### src/rtl/mau_pkg.sv
// mau_pkg: shared types and helpers for the memory access unit.
//   size_e  - access size encoding carried on req_size
//   state_e - control FSM states of mem_access_unit
//   is_misaligned() - alignment rule for a given size and byte offset
package mau_pkg;

  typedef enum logic [1:0] {
    SZ_BYTE = 2'd0,
    SZ_HALF = 2'd1,
    SZ_WORD = 2'd2,
    SZ_ILL  = 2'd3
  } size_e;

  typedef enum logic [2:0] {
    IDLE  = 3'd0,
    LOAD  = 3'd1,
    MERGE = 3'd2,
    WRITE = 3'd3,
    ERR   = 3'd4
  } state_e;

  // Bytes are always aligned; halfwords need addr[0] = 0; words need addr[1:0] = 0.
  // The illegal size is reported separately, so it is not flagged here.
  function automatic logic is_misaligned(input logic [1:0] size, input logic [1:0] offset);
    logic mis;
    case (size)
      SZ_HALF: mis = offset[0];
      SZ_WORD: mis = (offset != 2'b00);
      default: mis = 1'b0;
    endcase
    return mis;
  endfunction

endpackage

### src/rtl/mau_lane_align.sv
// mau_lane_align: purely combinational little-endian lane handling.
//   i_word     - word read from memory
//   i_offset   - byte offset within the word (addr[1:0])
//   i_size     - access size (size_e encoding)
//   i_unsigned - zero-extend loads instead of sign-extend
//   i_wdata    - right-justified store data
//   o_rdata    - extracted and extended load result
//   o_merged   - i_word with the addressed lane replaced by store data
module mau_lane_align
  import mau_pkg::*;
(
  input  logic [31:0] i_word,
  input  logic [1:0]  i_offset,
  input  logic [1:0]  i_size,
  input  logic        i_unsigned,
  input  logic [31:0] i_wdata,
  output logic [31:0] o_rdata,
  output logic [31:0] o_merged
);

  logic [7:0]  w_byte;
  logic [15:0] w_half;

  // Select the addressed byte and halfword lanes
  always_comb begin
    w_byte = 8'h00;
    case (i_offset)
      2'd0:    w_byte = i_word[7:0];
      2'd1:    w_byte = i_word[15:8];
      2'd2:    w_byte = i_word[23:16];
      2'd3:    w_byte = i_word[31:24];
      default: w_byte = 8'h00;
    endcase
    if (i_offset[1]) begin
      w_half = i_word[31:16];
    end else begin
      w_half = i_word[15:0];
    end
  end

  // Extend the selected lane to a full load result
  always_comb begin
    o_rdata = 32'h0000_0000;
    case (i_size)
      SZ_BYTE: begin
        if (i_unsigned) begin
          o_rdata = {24'h00_0000, w_byte};
        end else begin
          o_rdata = {{24{w_byte[7]}}, w_byte};
        end
      end
      SZ_HALF: begin
        if (i_unsigned) begin
          o_rdata = {16'h0000, w_half};
        end else begin
          o_rdata = {{16{w_half[15]}}, w_half};
        end
      end
      SZ_WORD: o_rdata = i_word;
      default: o_rdata = 32'h0000_0000;
    endcase
  end

  // Replace the addressed lane with the low bits of the store data
  always_comb begin
    o_merged = i_word;
    case (i_size)
      SZ_BYTE: begin
        case (i_offset)
          2'd0:    o_merged = {i_word[31:8], i_wdata[7:0]};
          2'd1:    o_merged = {i_word[31:16], i_wdata[7:0], i_word[7:0]};
          2'd2:    o_merged = {i_word[31:24], i_wdata[7:0], i_word[15:0]};
          2'd3:    o_merged = {i_wdata[7:0], i_word[23:0]};
          default: o_merged = i_word;
        endcase
      end
      SZ_HALF: begin
        if (i_offset[1]) begin
          o_merged = {i_wdata[15:0], i_word[15:0]};
        end else begin
          o_merged = {i_word[31:16], i_wdata[15:0]};
        end
      end
      SZ_WORD: o_merged = i_wdata;
      default: o_merged = i_word;
    endcase
  end

endmodule

### src/rtl/mem_access_unit.sv
// mem_access_unit: load/store front-end between execute and a word-wide memory
// (combinational read, synchronous word write, no byte enables).
//   clk, reset            - core clock, asynchronous active-low reset
//   req_*                 - valid/ready access request (accepted only in IDLE)
//   resp_valid/rdata/error- single-cycle completion pulse with load data or error
//   mem_*                 - word-aligned memory read and write ports
// Sub-word stores are read-modify-write: MERGE reads and patches the word, WRITE
// stores it. Errors (misalignment, size 3, out of range) never touch memory.
module mem_access_unit
  import mau_pkg::*;
#(
  parameter int MEM_BYTES = 1024,
  parameter int DATA_W    = 32
) (
  input  logic              clk,
  input  logic              reset,
  input  logic              req_valid,
  output logic              req_ready,
  input  logic              req_write,
  input  logic [1:0]        req_size,
  input  logic              req_unsigned,
  input  logic [31:0]       req_addr,
  input  logic [DATA_W-1:0] req_wdata,
  output logic              resp_valid,
  output logic [DATA_W-1:0] resp_rdata,
  output logic              resp_error,
  output logic [31:0]       mem_readaddr,
  input  logic [DATA_W-1:0] mem_readdata,
  output logic [31:0]       mem_writeaddr,
  output logic [DATA_W-1:0] mem_writedata,
  output logic              mem_writeenable
);

  state_e      r_state;
  state_e      w_next_state;
  logic [31:0] r_addr;
  logic [1:0]  r_size;
  logic        r_unsigned;
  logic        r_write;
  logic [31:0] r_wdata;

  logic        w_accept;
  logic        w_req_err;
  logic [31:0] w_word_addr;
  logic [31:0] w_rdata;
  logic [31:0] w_merged;

  assign w_accept    = req_valid && (r_state == IDLE);
  assign w_req_err   = (req_size == SZ_ILL) ||
                       is_misaligned(req_size, req_addr[1:0]) ||
                       (req_addr >= 32'(MEM_BYTES));
  assign w_word_addr = {r_addr[31:2], 2'b00};

  mau_lane_align u_lane_align (
    .i_word     (mem_readdata),
    .i_offset   (r_addr[1:0]),
    .i_size     (r_size),
    .i_unsigned (r_unsigned),
    .i_wdata    (r_wdata),
    .o_rdata    (w_rdata),
    .o_merged   (w_merged)
  );

  // Control state register; reset aborts any in-flight RMW before its write
  always_ff @(posedge clk or negedge reset) begin
    if (!reset) begin
      r_state <= IDLE;
    end else begin
      r_state <= w_next_state;
    end
  end

  // Request latches; in MERGE the data latch is reused to hold the patched word
  always_ff @(posedge clk or negedge reset) begin
    if (!reset) begin
      r_addr     <= 32'h0000_0000;
      r_size     <= 2'b00;
      r_unsigned <= 1'b0;
      r_write    <= 1'b0;
      r_wdata    <= 32'h0000_0000;
    end else if (w_accept) begin
      r_addr     <= req_addr;
      r_size     <= req_size;
      r_unsigned <= req_unsigned;
      r_write    <= req_write;
      r_wdata    <= req_wdata;
    end else if (r_state == MERGE) begin
      r_wdata    <= w_merged;
    end
  end

  // Next-state selection; error checks are made on the request at accept time
  always_comb begin
    w_next_state = r_state;
    case (r_state)
      IDLE: begin
        if (req_valid) begin
          if (w_req_err) begin
            w_next_state = ERR;
          end else if (!req_write) begin
            w_next_state = LOAD;
          end else if (req_size == SZ_WORD) begin
            w_next_state = WRITE;
          end else begin
            w_next_state = MERGE;
          end
        end else begin
          w_next_state = IDLE;
        end
      end
      LOAD:    w_next_state = IDLE;
      MERGE:   w_next_state = WRITE;
      WRITE:   w_next_state = IDLE;
      ERR:     w_next_state = IDLE;
      default: w_next_state = IDLE;
    endcase
  end

  // Output decode from the state register (drops immediately on reset)
  always_comb begin
    req_ready       = 1'b0;
    resp_valid      = 1'b0;
    resp_error      = 1'b0;
    resp_rdata      = 32'h0000_0000;
    mem_readaddr    = 32'h0000_0000;
    mem_writeaddr   = 32'h0000_0000;
    mem_writedata   = 32'h0000_0000;
    mem_writeenable = 1'b0;
    case (r_state)
      IDLE: req_ready = 1'b1;
      LOAD: begin
        mem_readaddr = w_word_addr;
        resp_valid   = 1'b1;
        if (!r_write) begin
          resp_rdata = w_rdata;
        end else begin
          resp_rdata = 32'h0000_0000;
        end
      end
      MERGE: mem_readaddr = w_word_addr;
      WRITE: begin
        mem_writeaddr   = w_word_addr;
        mem_writedata   = r_wdata;
        mem_writeenable = 1'b1;
        resp_valid      = 1'b1;
      end
      ERR: begin
        resp_valid = 1'b1;
        resp_error = 1'b1;
      end
      default: req_ready = 1'b0;
    endcase
  end

endmodule

### config.mk
export PLATFORM = asap7
export DESIGN_NAME = mem_access_unit
export DESIGN_NICKNAME = d
export VERILOG_FILES = /design/src/rtl/mau_pkg.sv /design/src/rtl/mau_lane_align.sv /design/src/rtl/mem_access_unit.sv
export SDC_FILE = /design/constraint.sdc
export NUM_CORES = 1
export LEC_CHECK = 0
export ABC_AREA = 1
export ABC_CLOCK_PERIOD_IN_PS = 365
export BUFFER_PORTS_ARGS = -buffer_cell BUFx2_ASAP7_75t_R
export CORE_AREA = 1 1 14.5 14.7
export CORNER = TC
export CTS_BUF_LIST = BUFx16f_ASAP7_75t_R
export DETAILED_ROUTE_END_ITERATION = 16
export DIE_AREA = 0 0 15.5 15.7
export GPL_TIMING_DRIVEN = 0
export PLACE_DENSITY = 0.79
export SLEW_MARGIN = 20
export SYNTH_ARGS = -nofsm -noshare
export SYNTH_HDL_FRONTEND = slang
export SYNTH_SLANG_ARGS = --single-unit
### constraint.sdc
# times in ps, capacitances in fF
create_clock -name clk -period 365 [get_ports clk]
set_input_delay 36.5 -clock clk [delete_from_list [all_inputs] [get_ports clk]]
set_output_delay 36.5 -clock clk [all_outputs]
set_load 5 [all_outputs]
### asap7_excerpts/config.mk
# Excerpt of asap7/config.mk
# A value set with ?= is a default, which the design's own settings replace.
export DONT_USE_CELLS          = *x1p*_ASAP7* *xp*_ASAP7*
export DONT_USE_CELLS          += SDF* ICG*
export PLACE_DENSITY ?= 0.60
export MIN_ROUTING_LAYER       ?= M2
export MIN_CLK_ROUTING_LAYER   ?= M4
export MAX_ROUTING_LAYER       ?= M7
### asap7_excerpts/tech.lef
# Excerpt of asap7/lef/asap7_tech_1x_201209.lef
LAYER M2
  TYPE ROUTING ;
  DIRECTION HORIZONTAL ;
  WIDTH 0.018 ;
  PITCH 0.045 0.036 ;
END M2
LAYER M3
  TYPE ROUTING ;
  DIRECTION VERTICAL ;
  PITCH 0.036 ;
  WIDTH 0.018 ;
END M3
LAYER M4
  TYPE ROUTING ;
  DIRECTION HORIZONTAL ;
  PITCH 0.048 ;
  WIDTH 0.024 ;
END M4
LAYER M5
  TYPE ROUTING ;
  DIRECTION VERTICAL ;
  PITCH 0.048 ;
  WIDTH 0.024 ;
END M5
LAYER M6
  TYPE ROUTING ;
  DIRECTION HORIZONTAL ;
  PITCH 0.064 ;
  WIDTH 0.032 ;
END M6
LAYER M7
  TYPE ROUTING ;
  DIRECTION VERTICAL ;
  PITCH 0.064 ;
  WIDTH 0.032 ;
  TYPE ROUTING ;
  DIRECTION VERTICAL ;
END M7
# Excerpt of asap7/lef/asap7sc7p5t_28_R_1x_220121a.lef
SITE asap7sc7p5t
  CLASS CORE ;
  SIZE 0.054 BY 0.270 ;
END asap7sc7p5t
### asap7_excerpts/setRC.tcl
# Excerpt of asap7/setRC.tcl
# kohm/um and fF/um, for estimates until the routed wires are extracted.
set_layer_rc -layer M2 -resistance 4.62311E-02 -capacitance 1.84542E-01
set_layer_rc -layer M3 -resistance 3.63251E-02 -capacitance 1.53955E-01
set_layer_rc -layer M4 -resistance 2.03083E-02 -capacitance 1.89434E-01
set_layer_rc -layer M5 -resistance 1.93005E-02 -capacitance 1.71593E-01
set_layer_rc -layer M6 -resistance 1.18619E-02 -capacitance 1.76146E-01
set_layer_rc -layer M7 -resistance 1.25311E-02 -capacitance 1.47030E-01
set_wire_rc -signal -resistance 3.23151E-02 -capacitance 1.73323E-01
set_wire_rc -clock -resistance 5.13971E-02 -capacitance 1.44549E-01
### asap7_excerpts/cells.lib
/* Parts of the Liberty data used for synthesis and timing (excerpt, values as in the source).
   Cells: for some kinds of gate, the type with the most total area after synthesis of the first
   run. It also covers part of the worst setup path after synthesis of the first run. Some of that
   path's arcs have their delay table, with only the index points near the path's slews and loads.
   Where several tables fit an arc's edges, the slowest sets its delay; tables that set no delay on
   this path are left out. All files have the units and conditions of the first. Other cells,
   attributes and tables are omitted. */
/* asap7/lib/NLDM/asap7sc7p5t_AO_RVT_TT_nldm_211120.lib.gz */
library (asap7sc7p5t_AO_RVT_TT_nldm_211120) {
  delay_model : table_lookup;
  capacitive_load_unit (1,ff);
  leakage_power_unit : "1pW";
  time_unit : "1ps";
  voltage_unit : "1V";
  nom_temperature : 25;
  nom_voltage : 0.7;
  operating_conditions (PVT_0P7V_25C) {
    process : 1;
    temperature : 25;
    voltage : 0.7;
  }
  lu_table_template (delay_template_7x7_x1) {
    variable_1 : input_net_transition;
    variable_2 : total_output_net_capacitance;
  }
  cell (AOI21x1_ASAP7_75t_R) {
    area : 0.11664;
    leakage_power () {
      value : 126.959;
    }
    pin (Y) {
      direction : output;
      function : "(!A1 * !B) + (!A2 * !B)";
      max_capacitance : 23.04;
      timing () {
        related_pin : "B";
        timing_sense : negative_unate;
        timing_type : combinational;
        when : "(A1 * !A2)";
        cell_rise (delay_template_7x7_x1) {
          index_1 ("5, 10, 20");
          index_2 ("2.88, 5.76");
          values ( \
            "18.8431, 30.0584", \
            "20.4118, 31.6265", \
            "23.5692, 34.8207" \
          );
        }
      }
    }
    pin (A1) {
      direction : input;
      capacitance : 1.11252;
    }
    pin (A2) {
      direction : input;
      capacitance : 0.963289;
    }
    pin (B) {
      direction : input;
      capacitance : 1.13437;
    }
  }
}
/* asap7/lib/NLDM/asap7sc7p5t_INVBUF_RVT_TT_nldm_220122.lib.gz */
library (asap7sc7p5t_INVBUF_RVT_TT_nldm_211120) {
  lu_table_template (delay_template_7x7_x1) {
    variable_1 : input_net_transition;
    variable_2 : total_output_net_capacitance;
  }
  cell (BUFx4f_ASAP7_75t_R) {
    area : 0.11664;
    pin (Y) {
      direction : output;
      function : "A";
      max_capacitance : 184.32;
      timing () {
        related_pin : "A";
        timing_sense : positive_unate;
        timing_type : combinational;
        cell_fall (delay_template_7x7_x1) {
          index_1 ("5, 10, 20");
          index_2 ("2.88, 5.76, 11.52");
          values ( \
            "17.5583, 20.5875, 25.786", \
            "19.3682, 22.2991, 27.5197", \
            "22.941, 25.9408, 31.1485" \
          );
        }
      }
    }
    pin (A) {
      direction : input;
      capacitance : 1.00419;
    }
  }
  cell (INVx1_ASAP7_75t_R) {
    area : 0.04374;
    pin (Y) {
      direction : output;
      function : "!A";
      max_capacitance : 46.08;
      timing () {
        related_pin : "A";
        timing_sense : negative_unate;
        timing_type : combinational;
        cell_fall (delay_template_7x7_x1) {
          index_1 ("40, 80");
          index_2 ("2.88, 5.76");
          values ( \
            "24.5832, 35.049", \
            "33.1966, 47.1425" \
          );
        }
      }
    }
    pin (A) {
      direction : input;
      capacitance : 0.619928;
    }
  }
}
/* asap7/lib/NLDM/asap7sc7p5t_OA_RVT_TT_nldm_211120.lib.gz */
library (asap7sc7p5t_OA_RVT_TT_nldm_211120) {
  lu_table_template (delay_template_7x7_x1) {
    variable_1 : input_net_transition;
    variable_2 : total_output_net_capacitance;
  }
  cell (OAI21x1_ASAP7_75t_R) {
    area : 0.11664;
    leakage_power () {
      value : 140.085;
    }
    pin (Y) {
      direction : output;
      function : "(!A1 * !A2) + (!B)";
      max_capacitance : 46.08;
      timing () {
        related_pin : "B";
        timing_sense : negative_unate;
        timing_type : combinational;
        when : "(!A1 * A2)";
        cell_fall (delay_template_7x7_x1) {
          index_1 ("20, 40, 80");
          index_2 ("0.72, 1.44, 2.88");
          values ( \
            "12.418, 15.0063, 19.373", \
            "15.9785, 19.4435, 25.0625", \
            "20.6534, 25.3402, 32.9824" \
          );
        }
      }
    }
    pin (A1) {
      direction : input;
      capacitance : 1.1124;
    }
    pin (A2) {
      direction : input;
      capacitance : 0.952497;
    }
    pin (B) {
      direction : input;
      capacitance : 1.25069;
    }
  }
}
/* asap7/lib/NLDM/asap7sc7p5t_SEQ_RVT_TT_nldm_220123.lib */
library (asap7sc7p5t_SEQ_RVT_TT_nldm_220123) {
  lu_table_template (delay_template_7x7) {
    variable_1 : input_net_transition;
    variable_2 : total_output_net_capacitance;
  }
  cell (DFFASRHQNx1_ASAP7_75t_R) {
    area : 0.37908;
    leakage_power () {
      value : 288.555;
    }
    pin (QN) {
      direction : output;
      function : "IQN";
      max_capacitance : 46.08;
      timing () {
        related_pin : "CLK";
        timing_sense : non_unate;
        timing_type : rising_edge;
        cell_rise (delay_template_7x7) {
          index_1 ("5, 10");
          index_2 ("2.88, 5.76, 11.52");
          values ( \
            "65.0016, 79.1087, 103.387", \
            "66.7304, 80.8384, 105.117" \
          );
        }
      }
    }
    pin (CLK) {
      direction : input;
      capacitance : 0.462899;
    }
    pin (D) {
      direction : input;
      capacitance : 0.561679;
    }
    pin (RESETN) {
      direction : input;
      capacitance : 0.73979;
    }
    pin (SETN) {
      direction : input;
      capacitance : 1.07945;
    }
    ff (IQN,IQNN) {
      clear : "!SETN";
      clocked_on : "CLK";
      next_state : "!D";
      preset : "!RESETN";
    }
  }
}
/* asap7/lib/NLDM/asap7sc7p5t_SIMPLE_RVT_TT_nldm_211120.lib.gz */
library (asap7sc7p5t_SIMPLE_RVT_TT_nldm_211120) {
  lu_table_template (delay_template_7x7_x1) {
    variable_1 : input_net_transition;
    variable_2 : total_output_net_capacitance;
  }
  cell (NAND2x1_ASAP7_75t_R) {
    area : 0.08748;
    leakage_power () {
      value : 91.2355;
    }
    pin (Y) {
      direction : output;
      function : "(!A) + (!B)";
      max_capacitance : 46.08;
    }
    pin (A) {
      direction : input;
      capacitance : 0.990183;
    }
    pin (B) {
      direction : input;
      capacitance : 0.990331;
    }
  }
  cell (NOR2x1_ASAP7_75t_R) {
    area : 0.08748;
    leakage_power () {
      value : 82.0628;
    }
    pin (Y) {
      direction : output;
      function : "(!A * !B)";
      max_capacitance : 46.08;
      timing () {
        related_pin : "B";
        timing_sense : negative_unate;
        timing_type : combinational;
        cell_rise (delay_template_7x7_x1) {
          index_1 ("20, 40");
          index_2 ("1.44, 2.88");
          values ( \
            "15.8252, 21.623", \
            "20.4139, 27.8606" \
          );
        }
      }
    }
    pin (A) {
      direction : input;
      capacitance : 1.00136;
    }
    pin (B) {
      direction : input;
      capacitance : 1.01718;
    }
  }
  cell (OR3x1_ASAP7_75t_R) {
    area : 0.08748;
    pin (Y) {
      direction : output;
      function : "(A) + (B) + (C)";
      max_capacitance : 46.08;
      timing () {
        related_pin : "A";
        timing_sense : positive_unate;
        timing_type : combinational;
        cell_fall (delay_template_7x7_x1) {
          index_1 ("10, 20, 40, 80");
          index_2 ("1.44, 2.88, 5.76");
          values ( \
            "30.3813, 36.3023, 46.604", \
            "33.2429, 39.1567, 49.4658", \
            "38.7962, 44.7739, 55.0552", \
            "47.0516, 53.1983, 63.8639" \
          );
        }
      }
    }
    pin (A) {
      direction : input;
      capacitance : 0.591509;
    }
    pin (B) {
      direction : input;
      capacitance : 0.553062;
    }
    pin (C) {
      direction : input;
      capacitance : 0.553348;
    }
  }
}
Word level (Yosys, flattened, before mapping) --
Index checks and enable logic that the tools add are counted.
Word-level totals: register bits after elaboration 71, input port bits 103, output and inout bits 132, logic and storage cells 62
Operators by class: order comparisons 1, equal/unequal tests 15, muxes and demuxes 25, reduce and logical (&&, ||, !) cells 13
Operators with widths (number):
- 32-bit 2-to-1 mux | 10
- 32-bit case mux with 3 select lines | 2
- 32-bit case mux with 4 select lines | 1
- 32-bit by 11-bit >= comparator with 1-bit output (second input constant) | 1
- 8-bit case mux with 4 select lines | 1
- 16-bit 2-to-1 mux | 1
- 2-bit == test (second input constant) | 5
- 2-bit by 1-bit == test with 1-bit output (second input constant) | 3
- 3-bit by 2-bit == test with 1-bit output (second input constant) | 2
- 3-bit 2-to-1 mux | 2
- 3-bit != test (second input constant) | 2
- 3-bit case mux with 2 select lines | 1
- 1-bit 2-to-1 mux | 5
- 2-bit zero test | 2
- 4-bit AND reduction | 1
- 2-bit nonzero test | 2
- 3-bit by 1-bit == test with 1-bit output (second input constant) | 1
- 3-bit == test (second input constant) | 1
- 3-bit zero test | 1
- 3-bit AND reduction | 1
- 3-bit OR reduction | 1
- 1-bit logical OR | 2
- 2-bit 2-to-1 mux | 1
- 2-bit != test (second input constant) | 1
- 4 further kinds | 4

Depth between registers and ports, before layout --
Gate-level depths: netlist of the first run.
depth after elaboration 7, gate-level depth with buffers 9, depth with buffers taken out 7

Cells and area by module --
From an unflattened synthesis of the first run, not the netlist that was laid out.
Unflattened totals: cell total of the unflattened synthesis 893, area, all modules 105.093 um^2
Modules (own cells, without submodules):
- mem_access_unit | instances 1, cells an instance 522, area each 66.689 um^2, sequential area each 26.915 um^2
- mau_lane_align | instances 1, cells an instance 371, area each 38.404 um^2, sequential area each 0.000 um^2

Least setup slack after synthesis of the first run --
OpenSTA, ideal clock, no wires.
path type register to output, start register r_state[1], end output port resp_rdata[11], arrival time 254.7 ps, data required time 328.5 ps, path slack 73.8 ps, stages on the path, launching flop included 8, buffers on the path 2, cell sequence DFFASRHQNx1 > INVx1 > OR3x1 > NOR2x1 > OAI21x1 > BUFx4f > BUFx6f > AOI21x1
On the way: longest elaborated chain between the ends 2
RTL lines:
- start: declaration | line mem_access_unit.sv:34 | state_e r_state;
- start signal: assignment | line mem_access_unit.sv:69 | r_state <= w_next_state;
- 3-bit by 1-bit == test with 1-bit output | line mem_access_unit.sv:129 | case (r_state)
- 32-bit 2-to-1 mux | line mem_access_unit.sv:129
- end: declaration | line mem_access_unit.sv:25 | output logic [DATA_W-1:0] resp_rdata,
Every way passes these cells.

Worst setup path after layout of the first run --
start register r_state[2], end output port resp_rdata[28]
Same word-level chain as after synthesis.

The excerpt's cells in the synthesized netlist of the first run --
Instances and area:
- DFFASRHQNx1 | number 71, area 26.915 um^2
- NOR2x1 | number 111, area 9.710 um^2
- AOI21x1 | number 82, area 9.564 um^2
- OAI21x1 | number 77, area 8.981 um^2
- NAND2x1 | number 69, area 6.036 um^2
- INVx1 | number 56, area 2.449 um^2
- OR3x1 | number 20, area 1.750 um^2
- BUFx4f | number 2, area 0.233 um^2
- types not in the excerpt (21) | number 268, area 28.227 um^2
- all cells | number 756, area 93.866 um^2

Cell delays on the worst setup path before layout of the first run --
OpenSTA, ideal clock, no wires.
Launch: path type register to output, clock arrival at the launching flip-flop 0.0 ps
Arc by arc:
- DFFASRHQNx1 | pins CLK to QN, transitions rise to rise, input slew 0.0 ps, fanout 4, load 3.13 fF, arc delay 64.5 ps, output arrival 64.5 ps
- INVx1 | pins A to Y, transitions rise to fall, input slew 41.4 ps, fanout 3, load 4.38 fF, arc delay 30.4 ps, output arrival 94.9 ps
- OR3x1 | pins A to Y, transitions fall to fall, input slew 36.9 ps, fanout 4, load 2.62 fF, arc delay 42.8 ps, output arrival 137.7 ps
- NOR2x1 | pins B to Y, transitions fall to rise, input slew 25.1 ps, fanout 2, load 1.87 fF, arc delay 18.8 ps, output arrival 156.5 ps
- OAI21x1 | pins B to Y, transitions rise to fall, input slew 24.2 ps, fanout 1, load 1.00 fF, arc delay 14.3 ps, output arrival 170.8 ps
- BUFx4f | pins A to Y, transitions fall to fall, input slew 15.5 ps, fanout 7, load 8.07 fF, arc delay 26.4 ps, output arrival 197.2 ps
- BUFx6f | pins A to Y, transitions fall to fall, input slew 18.1 ps, fanout 10, load 11.32 fF, arc delay 26.5 ps, output arrival 223.6 ps
- AOI21x1 | pins B to Y, transitions fall to rise, input slew 17.6 ps, fanout 1, load 5.00 fF, arc delay 31.1 ps, output arrival 254.7 ps
End of the path: arrival time 254.7 ps, data required time 328.5 ps, path slack 73.8 ps

==> results of run 1 <==
[cell usage in the layout, fill, tap and decap left out]
cell | netlist | final
INVx8 | 1 | 1
OR3x1 | 20 | 20
NAND3x2 | 2 | 2
TIEHIx1 | 1 | 71
INVx2 | 5 | 10
AND3x1 | 13 | 13
AOI21x1 | 82 | 82
NAND2x2 | 20 | 21
BUFx4 | 1 | 1
NAND3x1 | 9 | 9
AND4x1 | 1 | 1
INVx5 | 1 | 1
DFFASRHQNx1 | 71 | 71
AOI211x1 | 8 | 8
NOR2x1 | 111 | 111
AO21x1 | 64 | 64
TIELOx1 | 1 | 4
OA21x2 | 4 | 4
INVx4 | 0 | 2
NOR2x2 | 5 | 5
NAND2x1 | 69 | 68
BUFx16f | 0 | 11
BUFx4f | 2 | 3
AND2x2 | 44 | 44
BUFx6f | 8 | 14
NOR3x1 | 1 | 1
BUFx3 | 14 | 19
OAI21x1 | 77 | 77
INVx1 | 56 | 55
AOI22x1 | 28 | 28
BUFx2 | 37 | 263
[through the flow]
stage               setup WS [ps]  power (mW)
finish                       7.86       0.875
global route               -0.831       0.900
CTS                         0.486       0.868
detailed placement           38.5       0.589
global placement             40.9       0.584
floorplan                    73.8       0.522
[metal layers]
metal / up-vias / global-route usage [%] / part of all wire (%)
M7: - / 0 / 0
M6: 0 / 0 / 0
M5: 2 / 5.05 / 7.0
M4: 178 / 4.33 / 12
M3: 664 / 25.4 / 47
M2: 4415 / 28.6 / 34
M1: 3060 / - / -
[worst max-delay path, stage by stage (launching register included)]
cell         delay [ps]
DFFASRHQNx1          57
BUFx6f               25
INVx2                12
OR3x1                36
NOR2x1               21
OAI21x1              15
BUFx4f               27
BUFx6f               28
AOI21x1              17
BUFx2                30
[registers in the layout, indices dropped and copies added (netlist names)]
signal	count
r_wdata	32
r_addr	32
r_write	1
r_state	3
r_unsigned	1
r_size	2
[cells by family (layout without fill, tap and decap cells)]
| group | count (synthesis) | after routing |
|---|---|---|
| compound gates | 263 | 263 |
| buf+inv | 125 | 380 |
| flops | 71 | 71 |
| other cells | 2 | 75 |
| simple gates | 295 | 295 |
[power by group]
group / internal, mW / switching [mW] / total, mW
Clock: 0.174 / 0.105 / 0.278
Sequential: 0.230 / 0.0363 / 0.267
Combinational: 0.126 / 0.205 / 0.331
Total: 0.530 / 0.346 / 0.875
[synthesized netlist by cell type, drive strengths merged]
master	instances	area, um^2
NOR2	116	10.4
NAND2	89	8.95
AOI21	82	9.56
OAI21	77	8.98
DFFASRHQN	71	26.9
AO21	64	5.60
INV	63	2.99
BUF	62	5.42
AND2	44	3.85
AOI22	28	4.08
OR3	20	1.75
AND3	13	1.14
NAND3	11	2.03
AOI211	8	1.40
OA21	4	0.408
AND4	1	0.102
NOR3	1	0.160
TIEHI	1	0.0437
TIELO	1	0.0437
[area by class of cell]
cell class | instances | area, um^2
plain buffers | 62 | 5.79
clock buffers | 9 | 2.89
clock inverters | 6 | 0.394
fillers | 1096 | 59.6
inverters | 63 | 3.02
multi-input cells | 558 | 58.5
flip-flops and latches | 71 | 26.9
well taps | 100 | 2.92
tie cells | 75 | 3.28
repair buffers | 240 | 18.2
[how the worst max path moves through the flow]
stage / cells after the start / start / slack [ps] / end
5_1_grt: 8 / r_addr[1] / -0.8 / resp_rdata[28]
4_1_cts: 9 / r_state[2] / 0.5 / resp_rdata[30]
3_5_place_dp: 8 / r_state[1] / 38 / resp_rdata[30]
3_3_place_gp: 8 / r_state[1] / 41 / resp_rdata[30]
6_report: 9 / r_state[2] / 8 / resp_rdata[28]
2_1_floorplan: 7 / r_state[1] / 74 / resp_rdata[11]
[what timing repair did]
action	CTS	global route
gates resized for setup	3	13
endpoints found under the setup margin	50	26
endpoints found under the hold margin	14	0
setup buffers	4	4
pin swaps	3	2
hold buffers	1	0
==> summary.txt, run 1 <==
post-layout util -> 67.1%
post-synthesis adder-cell area fraction -> 0%
R2R depth -> 9
area share of xor/xnor cells in the synthesized design -> 0%
M2 Wirelength -> 898 um
Post-DRT Antenna Nets -> 0
H-Tree Depth -> 3
vias per cell -> 7.03
clock skew -> 4.57 ps
number of remaining DRC errors -> 0
CP max FO -> 10
RePlAce Congestion -> 0.604
synthesized area -> 93.9 um^2
drt pass-1 iters -> 3
status -> finished, final reports clean
Cell Count Post-Placement -> 1160
vias in the first global route -> 7769
worst hold slack -> 4.13 ps
wire per inst -> 2.21 um
Die Width -> 15.5 um
CTS tree -> built
CTS root buf -> BUFx16f
first-pass GRT wire length -> 4.01 mm
die height -> 15.7 um
crit path time final -> 357 ps
YS warnings -> 1
RR Startpoint -> r_state[0]
Max IR drop VDD -> 3590 uV
fin crit share -> 97.8%
complex-gate fraction of the synthesized area -> 32.0%
Area Growth Syn to Fin -> 29.9%
CP Data Required Time -> 329 ps
data arrival time of the critical path -> 321 ps
Setup crit end kind -> output port
Starting Density -> 51.7%
clk sinks -> 71
setup violators final -> 0
Leak -> 99.2 nW
simple-gate share of the synthesized area -> 30.3%
core area -> 182 um^2
Critical Setup Path Class -> flip-flop to output port
worst slew pin tran -> 89.5 ps
num ports -> 235
share of layout cells above drive strength 1 -> 37.0%
final hold vios -> 0
Max-cap violations -> 0
post-route insts no fill -> 1184
Die ar. -> 243 um^2
Final nets -> 1183
Congestion Overflow GR -> 0
Total GRT Usage -> 12.9%
Rows -> 50
Post-Syn Instances -> 756
fin area -> 122 um^2
R2R Setup Slk -> 73 ps
TritonCTS buffer count -> 9
Unique masters post-synth -> 29
wire length on M4 -> 303 um
M3 WL -> 1.23 mm
via count -> 8319
Worst-path clk slew -> 11 ps
pwr/cell area -> 7180 mW/mm^2
sequential share of the synthesized area -> 28.7%
main combinational cell family by area after synthesis -> compound AO/OA/AOI/OAI gates
Clock Latency Late Sink -> 49 ps
Starting DRT DRC Count -> 150
Final HPWL DP -> 2.13 mm
Slew headroom -> 72.0%
syn avg cell area -> 0.124 um^2
Clock Path Buffers -> 2
ant diodes -> 0
setup TNS -> 0 ps
Hold Path Class -> primary input to async pin
critical path startpoint category -> flip-flop
Total Wirelength -> 2.62 mm
number of buffers added on ports -> 229
Synth Register Bits -> 71
Cell Area, Placed -> 117 um^2
r2r endpoint -> r_wdata[0]
fmax -> 2.80 GHz
Slew Limit Fails -> 0
largest net degree at the start of global routing -> 30
(Power assumes the default switching activity.)
==> run 2: changes to the inputs <==
--- a/config.mk
+++ b/config.mk
@@ -14,6 +14,8 @@
 export DETAILED_ROUTE_END_ITERATION = 16
 export DIE_AREA = 0 0 15.5 15.7
 export GPL_TIMING_DRIVEN = 0
+export HOLD_SLACK_MARGIN = 12.0
+export MAX_ROUTING_LAYER = M5
 export PLACE_DENSITY = 0.79
 export SLEW_MARGIN = 20
 export SYNTH_ARGS = -nofsm -noshare
==> summary.txt, run 2 (same netlist as run 1, synthesis figures left out) <==
Hold Path Origin -> req_wdata[22]
fmax -> 2.82 GHz (+0.54%)
die height -> 15.7 um (unchanged)
CP max FO -> 10 (unchanged)
crit-path cells -> BUFx4f, BUFx3, NAND2x1, NAND3x1, NAND3x2, BUFx6f, AOI21x1, BUFx2
H-Tree Depth -> 3 (unchanged)
Clk pwr share -> 31.5% (-0.3 points)
Net Sw Frac -> 39.4% (-0.089 points)
first-pass GRT wire length -> 4.08 mm (+1.9%)
post-route insts no fill -> 1219 (+3.0%)
Post-DRT Antenna Nets -> 0 (unchanged)
share of layout cells above drive strength 1 -> 39.0% (+2.0 points)
Hold Path Class -> primary input to flip-flop
critical path startpoint category -> flip-flop
CP max stage cell -> DFFASRHQNx1
Worst-path clk slew -> 10 ps (about the same)
Top Usage Layer GRT -> M2
clock skew -> 4.56 ps (-0.00882 ps)
num ports -> 235 (unchanged)
fin crit share -> 97.3% (-0.53 points)
Cell Count Post-Placement -> 1160 (unchanged)
Final HPWL DP -> 2.13 mm (unchanged)
Max IR drop VDD -> 3550 uV (-1.1%)
share of power burned in registers -> 30.2% (-0.3 points)
Slew headroom -> 72.1% (+0.075 points)
worst slew pin tran -> 89.3 ps (-0.239 ps)
internal power -> 0.534 mW (+0.91%)
CTS tree -> built
largest net degree at the start of global routing -> 30 (unchanged)
RR Startpoint -> r_state[0]
Congestion Overflow GR -> 0 (unchanged)
Total Wirelength -> 2.65 mm (+1.2%)
switching power -> 0.348 mW (+0.53%)
final hold vios -> 0 (unchanged)
M4 usage -> 3.99% (-0.34 points)
clk sinks -> 71 (unchanged)
Starting Density -> 51.7% (unchanged)
commonest non-fill, non-tap cell in the layout -> BUFx2
TritonCTS buffer count -> 9 (unchanged)
Clock Path Buffers -> 2 (unchanged)
Slew Limit Fails -> 0 (unchanged)
number of remaining DRC errors -> 0 (unchanged)
wire per inst -> 2.17 um (-1.7%)
vias in the first global route -> 7929 (+2.1%)
via count -> 8453 (+1.6%)
CP Data Required Time -> 329 ps (about the same)
GR Layer Usage M3 -> 26.3% (+0.92 points)
vias per cell -> 6.93 (-1.3%)
Max-cap violations -> 0 (unchanged)
drt pass-1 iters -> 4 (+1)
ant diodes -> 0 (unchanged)
Rows -> 50 (unchanged)
M2 global-route usage -> 29.2% (+0.60 points)
Final nets -> 1218 (+3.0%)
Area Growth Syn to Fin -> 32.6%
Critical Setup Path Class -> flip-flop to output port
Die Width -> 15.5 um (unchanged)
Leak -> 102 nW (+2.4%)
number of buffers added on ports -> 229 (unchanged)
Setup crit end kind -> output port
pwr/cell area -> 7090 mW/mm^2 (-1.3%)
Clock Latency Late Sink -> 49 ps (about the same)
status -> finished, final reports clean
RePlAce Congestion -> 0.673 (+11%)
Starting DRT DRC Count -> 142 (-5.3%)
Worst Setup SP -> r_addr[1]
combinational power share -> 38.3% (+0.5 points)
most frequent cells in the layout -> BUFx2, NOR2x1, AOI21x1
Die ar. -> 243 um^2 (unchanged)
Total GRT Usage -> 17.1% (+4.2 points)
core area -> 182 um^2 (unchanged)
data arrival time of the critical path -> 319 ps (-2 ps)
CTS root buf -> BUFx16f
CP peak stage delay -> 57 ps (about the same)
largest registers -> r_addr (32), r_wdata (32), r_state (3)
setup violators final -> 0 (unchanged)
post-layout util -> 68.6% (+1.4 points)
crit path time final -> 355 ps (-1.93 ps)
[run 2: layout make-up]
| cell class | count | area [um^2] |
|---|---|---|
| plain buffers | 62 | 5.79 |
| clock buffers | 9 | 2.89 |
| clock inverters | 6 | 0.394 |
| fillers | 1070 | 57.1 |
| inverters | 63 | 3.02 |
| multi-input cells | 558 | 58.5 |
| flip-flops and latches | 71 | 26.9 |
| well taps | 100 | 2.92 |
| tie cells | 75 | 3.28 |
| repair buffers | 275 | 20.7 |
[run 2: layer usage]
metal,wire length (um),share of wire [%]
M2,913,35
M6,0,0
M7,0,0
M5,160,6.0
M3,1270,48
M4,300,11
[run 2: repair_timing]
item / 4_1_cts / 5_1_grt
hold endpoints to repair: 43 / 5
endpoints found under the setup margin: 50 / 26
hold buffers: 31 / 5
resized for setup: 3 / 13
setup buffers: 5 / 3
pin swaps: 2 / 1
[run 2: metrics by stage]
step / worst slack (ps) / instance area [um^2] / total power [mW] / hold slack (ps) / TNS, ps
after floorplan: 73.8 / 97.1 / 0.522 / 15.3 / 0
after global placement: 40.8 / 117 / 0.584 / 57.2 / 0
after detailed placement: 38.4 / 117 / 0.589 / 41.0 / 0
after CTS: 0.303 / 123 / 0.873 / 12.1 / 0
after global routing: -0.538 / 124 / 0.907 / 12.0 / -1.05
final: 9.79 / 124 / 0.882 / 12.5 / 0
[run 2: path summary, 6_finish.rpt]
| kind | cells past startpoint | endpoint | slack [ps] |
|---|---|---|---|
| max | 8 | resp_rdata[28] | 10 |
| min | 3 | r_wdata[22] | 13 |
| max reg2reg | 9 | r_wdata[0] | 75 |
| min reg2reg | 1 | r_write | 59 |
| max in group asynchronous | 4 | r_addr[29] | 290 |
| min in group asynchronous | 3 | r_wdata[23] | 14 |
[run 2: critical path, delay by kind of cell, from the launching register on]
family          cells  cell delay, ps
buf+inv             4             116
simple gates        3              80
flops               1              57
compound gates      1              12
[run 2: power groups by stage]
stage	logic (mW)	clock network, mW	registers, mW
6_report	0.338	0.278	0.267
5_1_grt	0.352	0.287	0.268
4_1_cts	0.329	0.278	0.266
3_5_place_dp	0.321	0	0.268
3_3_place_gp	0.316	0	0.268
2_1_floorplan	0.260	0	0.262
==> run 3: changes to the inputs <==
--- a/config.mk
+++ b/config.mk
@@ -13,7 +13,6 @@
 export CTS_BUF_LIST = BUFx16f_ASAP7_75t_R
 export DETAILED_ROUTE_END_ITERATION = 16
 export DIE_AREA = 0 0 15.5 15.7
-export GPL_TIMING_DRIVEN = 0
 export HOLD_SLACK_MARGIN = 12.0
 export MAX_ROUTING_LAYER = M5
 export PLACE_DENSITY = 0.79
==> summary.txt, run 3 (same netlist as run 1, synthesis figures left out) <==
largest net degree at the start of global routing -> 69 (+130%)
fin area -> 121 um^2 (-2.4%)
RR Startpoint -> r_size[1]
Starting Density -> 51.7% (unchanged)
via count -> 8053 (-4.7%)
Slew headroom -> 51.0% (-21 points)
Highest Signal Layer -> M5
Leak -> 97.8 nW (-3.7%)
number of remaining DRC errors -> 0 (unchanged)
share of layout cells above drive strength 1 -> 37.1% (-1.9 points)
Congestion Overflow GR -> 0 (unchanged)
Rows -> 50 (unchanged)
commonest non-fill, non-tap cell in the layout -> BUFx2
core area -> 182 um^2 (unchanged)
Die Width -> 15.5 um (unchanged)
ant diodes -> 0 (unchanged)
Clk pwr share -> 32.3% (+0.8 points)
switching power -> 0.348 mW (about the same)
fin crit share -> 97.6% (+0.31 points)
Hold Path Class -> primary input to flip-flop
fmax -> 2.81 GHz (-0.32%)
R2R Setup Slk -> 25 ps (-50 ps)
worst slack, placed -> 12.7 ps (-25.7 ps)
Clock Latency Late Sink -> 48 ps (about the same)
Slew Limit Fails -> 0 (unchanged)
r2r endpoint -> r_wdata[2]
Setup crit end kind -> output port
most frequent cells in the layout -> BUFx2, NOR2x1, AOI21x1
H-Tree Depth -> 3 (unchanged)
pwr/cell area -> 7240 mW/mm^2 (+2.1%)
RePlAce Congestion -> 0.693 (+3.0%)
crit-path cells -> INVx2, OR3x1, BUFx3, AOI21x1, BUFx2
final hold vios -> 0 (unchanged)
Critical Setup Path Class -> flip-flop to output port
status -> finished, final reports clean
Worst Setup SP -> r_state[1]
wire per inst -> 2.13 um (-2.0%)
Max-cap violations -> 0 (unchanged)
vias per cell -> 6.80 (-1.9%)
M2 Wirelength -> 889 um (-2.6%)
worst hold slack -> 13.3 ps (+0.819 ps)
setup violators final -> 0 (unchanged)
crit path time final -> 356 ps (+1.15 ps)
CP max FO -> 30 (+20)
Cell Area, Placed -> 114 um^2 (-2.8%)
clk sinks -> 71 (unchanged)
num ports -> 235 (unchanged)
CTS tree -> built
internal power -> 0.532 mW (-0.51%)
wire length on M4 -> 241 um (-20%)
number of buffers added on ports -> 230 (+0.44%)
CTS root buf -> BUFx16f
Starting DRT DRC Count -> 172 (+21%)
TritonCTS buffer count -> 9 (unchanged)
Worst-path clk slew -> 11 ps (about the same)
Clock Path Buffers -> 2 (unchanged)
Area Growth Syn to Fin -> 29.4%
share of power burned in registers -> 30.6% (+0.4 points)
Total GRT Usage -> 16.2% (-0.88 points)
M3 WL -> 1.22 mm (-4.1%)
vias in the first global route -> 7622 (-3.9%)
Final HPWL DP -> 1.97 mm (-7.5%)
Max IR drop VDD -> 3980 uV (+12%)
setup TNS -> 0 ps (unchanged)
data arrival time of the critical path -> 320 ps (about the same)
Die ar. -> 243 um^2 (unchanged)
clock skew -> 3.32 ps (-1.24 ps)
PnR worst setup slack -> 8.64 ps (-1.15 ps)
Net Sw Frac -> 39.5% (+0.14 points)
CP max stage cell -> DFFASRHQNx1
CP peak stage delay -> 75 ps (+18 ps)
R2R depth -> 7 (-2)
Total Wirelength -> 2.52 mm (-4.8%)
largest registers -> r_addr (32), r_wdata (32), r_state (3)
CP Capture Point -> mem_readaddr[9]
critical path startpoint category -> flip-flop
post-layout util -> 66.9% (-1.6 points)
die height -> 15.7 um (unchanged)
first-pass GRT wire length -> 3.91 mm (-4.2%)
CP Data Required Time -> 329 ps (about the same)
combinational power share -> 37.1% (-1.2 points)
drt pass-1 iters -> 4 (unchanged)
Final nets -> 1182 (-3.0%)
Post-DRT Antenna Nets -> 0 (unchanged)
worst slew pin tran -> 157 ps (+67.7 ps)
run 3: cell types whose count changed in the layout (fill, tap and decap cells not counted):
cell,delta
NOR2x2,+2
INVx4,-1
INVx1,+1
BUFx6f,-2
INVx3,+3
INVx2,-3
BUFx4,-1
BUFx3,+11
NOR2x1,-2
BUFx16f,-2
BUFx4f,-1
INVx5,+1
BUFx2,-41
run 3: per-layer routing:
metal  GRT usage (%)  vias to the layer above
M7                 -                        -
M6                 -                        0
M5              5.25                        0
M4              3.75                      178
M3              24.4                      599
M2              27.5                     4217
M1                 -                     3059
run 3: timing repair:
| action | 4_1_cts | 5_1_grt |
|---|---|---|
| setup buffers | 5 | 14 |
| endpoints found under the setup margin | 62 | 57 |
| gates resized for setup | 7 | 4 |
| cloned | 0 | 0 |
| pin swaps | 1 | 3 |
| hold endpoints to repair | 27 | 0 |
| hold buffers | 27 | 0 |
run 3: worst max-delay path, delay by kind of cell, from the launching register on:
kind                   cells  cell delay [ps]
flip-flops                 1               75
AND/OR/NAND/NOR            1               39
buffers and inverters      3              103
AO/OA/AOI/OAI              1               28
run 3: layout make-up:
| cell class | count | area [um^2] |
|---|---|---|
| clock buffers | 9 | 2.89 |
| clock inverters | 7 | 0.496 |
| fillers | 1042 | 60.0 |
| inverters | 63 | 3.02 |
| multi-input cells | 558 | 58.6 |
| flip-flops and latches | 71 | 26.9 |
| well taps | 100 | 2.92 |
| tie cells | 75 | 3.28 |
| repair buffers | 301 | 23.3 |
run 3: how the worst min path moves through the flow:
stage / cells past startpoint / start / endpoint
after detailed placement: 1 / r_write / r_write
after global routing: 2 / req_addr[30] / r_addr[30]
after CTS: 2 / req_addr[30] / r_addr[30]
final: 2 / req_addr[30] / r_addr[30]
after global placement: 1 / r_write / r_write
after floorplan: 0 / reset / r_addr[0]
run 3: through the flow:
stage	power, mW	std cells
4_1_cts	0.870	1170
3_5_place_dp	0.579	1122
3_3_place_gp	0.576	1122
2_1_floorplan	0.522	829
6_report	0.879	1184
5_1_grt	0.905	1184
run 3: power groups by stage:
stage	Clock, mW	Sequential, mW	Combinational [mW]
5_1_grt	0.293	0.271	0.341
6_report	0.284	0.269	0.327
3_3_place_gp	0	0.271	0.305
4_1_cts	0.285	0.268	0.317
3_5_place_dp	0	0.272	0.307
2_1_floorplan	0	0.262	0.260
